**src/rtl/uart_tx_fifo.sv**
```systemverilog
// uart_tx_fifo: DEPTH-byte circular FIFO (wr_en/wr_data in; full/empty/count/overflow status) feeding a UART via data_out/tx_start with a tx_busy handshake
module uart_tx_fifo #(
  parameter int DEPTH = 16,
  parameter int AW = 4
) (
  input  logic          clk,
  input  logic          reset,
  input  logic          wr_en,
  input  logic [7:0]    wr_data,
  input  logic          tx_busy,
  output logic          tx_start,
  output logic [7:0]    data_out,
  output logic          full,
  output logic          empty,
  output logic [AW:0]   count,
  output logic          overflow
);
  typedef enum logic [1:0] {IDLE, LOAD, REQ, WAIT} state_t;
  state_t state_q, state_d;
  logic [7:0] mem [DEPTH];
  logic [AW-1:0] wptr_q, wptr_d, rptr_q, rptr_d;
  logic [AW:0] count_q, count_d;
  logic [7:0] data_q;
  logic tx_start_q, ovf_q, wr_ok, pop;
  assign full = count_q == (AW+1)'(DEPTH);
  assign empty = count_q == '0;
  assign count = count_q;
  assign tx_start = tx_start_q;
  assign data_out = data_q;
  assign overflow = ovf_q;
  assign wr_ok = wr_en && !full;
  assign pop = state_q == IDLE && !empty && !tx_busy;
  always_comb begin
    wptr_d = wptr_q + AW'(wr_ok);
    rptr_d = rptr_q + AW'(pop);
    count_d = count_q + (AW+1)'(wr_ok) - (AW+1)'(pop);
    state_d = state_q;
    unique case (state_q)
      IDLE: state_d = pop ? LOAD : IDLE;
      LOAD: state_d = REQ;
      REQ:  state_d = tx_busy ? WAIT : REQ;
      WAIT: state_d = tx_busy ? WAIT : IDLE;
    endcase
  end
  always_ff @(posedge clk)
    if (wr_ok && !reset) mem[wptr_q] <= wr_data;
  always_ff @(posedge clk) begin
    if (reset) begin
      state_q <= IDLE;
      wptr_q <= '0;
      rptr_q <= '0;
      count_q <= '0;
      data_q <= '0;
      tx_start_q <= 1'b0;
      ovf_q <= 1'b0;
    end else begin
      state_q <= state_d;
      wptr_q <= wptr_d;
      rptr_q <= rptr_d;
      count_q <= count_d;
      tx_start_q <= state_d == REQ;
      ovf_q <= wr_en && full;
      if (pop) data_q <= mem[rptr_q];
    end
  end
endmodule

```
**config.mk**
```make
export PLATFORM = asap7
export DESIGN_NAME = uart_tx_fifo
export DESIGN_NICKNAME = d
export VERILOG_FILES = /design/src/rtl/uart_tx_fifo.sv
export SDC_FILE = /design/constraint.sdc
export NUM_CORES = 1
export LEC_CHECK = 0
export BUFFER_PORTS_ARGS = -buffer_cell BUFx2_ASAP7_75t_R
export CAP_MARGIN = 20
export CORE_UTILIZATION = 35
export CORNER = TC
export CTS_BUF_LIST = BUFx4_ASAP7_75t_R BUFx8_ASAP7_75t_R
export CTS_CLUSTER_SIZE = 10
export DETAILED_ROUTE_END_ITERATION = 7
export PLACE_DENSITY = 0.61
export SLEW_MARGIN = 25
export SYNTH_ARGS = -nofsm -noshare
export SYNTH_HDL_FRONTEND = slang
export SYNTH_SLANG_ARGS = --single-unit
export TNS_END_PERCENT = 1
```
**constraint.sdc**
```tcl
# times in ps, capacitances in fF
create_clock -name clk -period 380 [get_ports clk]
set_input_delay 95 -clock clk [delete_from_list [all_inputs] [get_ports clk]]
set_output_delay 95 -clock clk [all_outputs]
set_load 0.5 [all_outputs]
```
==> flow_summary_export.csv <==
group,metric,value,unit
worst_hold_path,hold_path_depth,2,
timing,max_slew_margin,0.251,
worst_setup_path,reg2reg_depth,6,
logic_synthesis,yosysTopAreaCell,"DFFHQNx1",
place,finalWeightedCongestion,0.554,
drt,vias,6727,
logic_synthesis,synth_top_area_frac,0.427,
clock_network,holdBufCountCts,0,
worst_setup_path,endpoint_kind,"register",
timing,fmax,2800,MHz
clock_network,path_clk_slew,17,ps
cells_and_area,drive_gt1_frac,0.280,
cells_and_area,area_growth,6.18,%
place,place_ws,29.0,ps
clock_network,tritoncts,"done",
worst_setup_path,crit_type,"register to register",
logic_synthesis,synth_area_leaders,"DFFHQNx1 43%, NAND2x1 9.0%, AO21x1 8.5%",
logic_synthesis,netlist_area,104,sq um
grt,grt_overflow,0,
pwr,clkPwrFrac,0.225,
clock_network,clock-root-buffer,"BUFx4",
logic_synthesis,ys_ff_latch,153,
clock_network,clk_latency,79,ps
floorplan,ios,29,
drt,dr_wl_m3,870,microns
logic_synthesis,synth_async_sr_flop_share,0,
drt,final_antenna_net_count,0,
logic_synthesis,synth.most_common_cell,"DFFHQNx1",
grt,grt_pass1_vias,5810,
drt,m2Wirelength,950,microns
drt,wire_per_inst,2.10,microns
status,outcome,"finished, final reports clean",
timing,fin_ws,22.6,ps
pwr,p_leak,0.100,uW
pwr,peakVddDrop,5.19,mV
worst_setup_path,crit_arrival,423,ps
timing,setup-tns-final,0,ps
logic_synthesis,syn_area_per_cell,0.128,sq um
grt,grt_first_pass_wirelength,3120,microns
place,dpl-instance-area,106,sq um
floorplan,rows,63,
floorplan,start_util,0.356,
worst_setup_path,worstPathMaxFanout,132,
place,dp_hpwl,1260,microns
pwr,p_switching,517,uW
clock_network,cts_resized,0,
logic_synthesis,syn_nets,831,
timing,worst_clock_skew,4.90,ps
worst_setup_path,crit_required,446,ps
grt,grt_max_degree,133,
timing,rsz0062_at_grt,"false",
place,io_buffers,28,
floorplan,core_area,293,sq um
timing,drv_slew,0,
logic_synthesis,yosys-top-cells-count,"153 x DFFHQNx1, 108 x NAND2x1, 102 x AO21x1, 95 x NOR2x1, 86 x INVx1",
pwr,powerDensity,14900,nW/um^2
logic_synthesis,synthCells,818,
logic_synthesis,ys.warnings.count,1,
pwr,intPower,1140,uW
logic_synthesis,synthDistinctLibCells,30,
logic_synthesis,synth_ff_type,"DFFHQNx1",
drt,drc,0,
floorplan,die_y,19.3,microns
clock_network,numCtsBuffers,17,
clock_network,cts_setup_buffers,0,
clock_network,htreeDepth,4,
pwr,switching_share,0.312,
cells_and_area,antenna_cells,0,
pwr,p_comb_frac,0.345,
floorplan,die-width,19.3,microns
worst_setup_path,path_cells,"BUFx24 -> NAND2x1 -> OA211x2 -> OA33x2 -> AO21x1 -> AND3x1",
worst_setup_path,cp-start-kind,"register",
worst_hold_path,min_path_type,"input pin to register",
drt,wl_m4,159,microns
clock_network,clock_sinks,153,
cells_and_area,design_area,111,sq um
timing,tightest_slew,240,ps
grt,track_usage,0.0675,
cells_and_area,final_nets,833,
pwr,p_seq_frac,0.429,
logic_synthesis,seq_area_frac_synth,0.427,
timing,post-route-min-period,357,ps
timing,fin_crit_sh,0.940,
timing,final-setup-viol-count,0,
run,max-cap-violations,0,
drt,via_per_inst,7.02,
drt,finalWirelength,2010,microns
drt,drt_pre_antenna_iters,4,
drt,drt_iter0_drc,200,
floorplan,die_area,372,sq um
clock_network,max-clock-path-buffers,2,
worst_setup_path,crit_slowest_cell,"DFFHQNx3",
timing,hold_violations,0,
worst_setup_path,cp_slowest_stage_delay,73,ps
-- worst max-delay path, delay by kind of cell (launching register included) --
| family | cells | cell delay, ps |
|---|---|---|
| compound gates | 3 | 91 |
| buf+inv | 1 | 36 |
| flops | 1 | 73 |
| simple gates | 2 | 73 |
-- cell families (layout without fill, tap and decap cells) --
group	Yosys count	after routing	share of synthesized area
simple gates	270	270	0.236
compound gates	226	226	0.223
buf+inv	158	172	0.0970
flops	153	153	0.427
xor+xnor	10	10	0.0154
fa+ha+maj	1	1	0.00195
-- final timing paths --
| check | endpoint | slack, ps | startpoint |
|---|---|---|---|
| worst min-delay path | overflow | 36 | wr_en |
| worst max register to register | data_out[4] | 23 | rptr_q[0] |
| worst min register to register | mem[11][5] | 65 | mem[11][5] |
| worst max-delay path | data_out[4] | 23 | rptr_q[0] |
-- power by group through the flow --
stage / registers, uW / logic (uW) / clock network [uW]
global route: 717 / 602 / 393
global placement: 729 / 571 / 0
detailed placement: 729 / 571 / 0
CTS: 712 / 573 / 379
floorplan: 721 / 502 / 0
finish: 711 / 573 / 373
-- state kept, by name (all words and copies together) (netlist names) --
signal / count
wptr_q: 4
count: 5
tx_start: 1
rptr_q: 4
state_q: 2
mem: 128
data_out: 8
overflow: 1
-- placed cells by master, fill, tap and decap left out, types with 2 or more instances in the layout --
cell type and instances:
AND5x2 3, BUFx3 24, INVx1 86, OA33x2 16, OA21x2 35, INVx3 4, AO21x2 4, XNOR2x2 9
OR4x1 6, DFFHQNx1 152, INVx2 4, AND2x2 9, BUFx8 20, OAI21x1 3, INVx6 2, NAND2x1 108
OA211x2 64, AND3x1 20, NOR2x1 95, OR2x2 3, AND4x1 15, AO21x1 102, OR3x1 8, BUFx2 28
-- layer usage --
metal / vias to the layer above / GRT usage / part of all wire
M3: 295 / 0.116 / 0.43
M6: 0 / 0 / 0
M2: 3666 / 0.184 / 0.47
M7: - / 0 / 0
M5: 2 / 0.0157 / 0.015
M1: 2733 / - / -
M4: 31 / 0.0162 / 0.079
-- per-stage QoR --
step                      std cells  power (uW)  utilization  hold slack [ps]
final                           958        1660        0.379             35.9
after global routing            958        1710        0.379             29.1
after CTS                       958        1660        0.379             32.2
after detailed placement        927        1300        0.363             64.9
after global placement          927        1300        0.363             64.8
after floorplan                 818        1220            -             63.3
-- final cells by class --
class	count	area (sq um)
Fill cell	1425	182
Multi-Input combinational cell	507	49.7
Sequential cell	153	44.6
Timing Repair Buffer	53	4.58
Inverter	88	3.88
Tap cell	126	3.67
Clock buffer	21	3.60
Clock inverter	10	0.831
(Power assumes the default switching activity.)
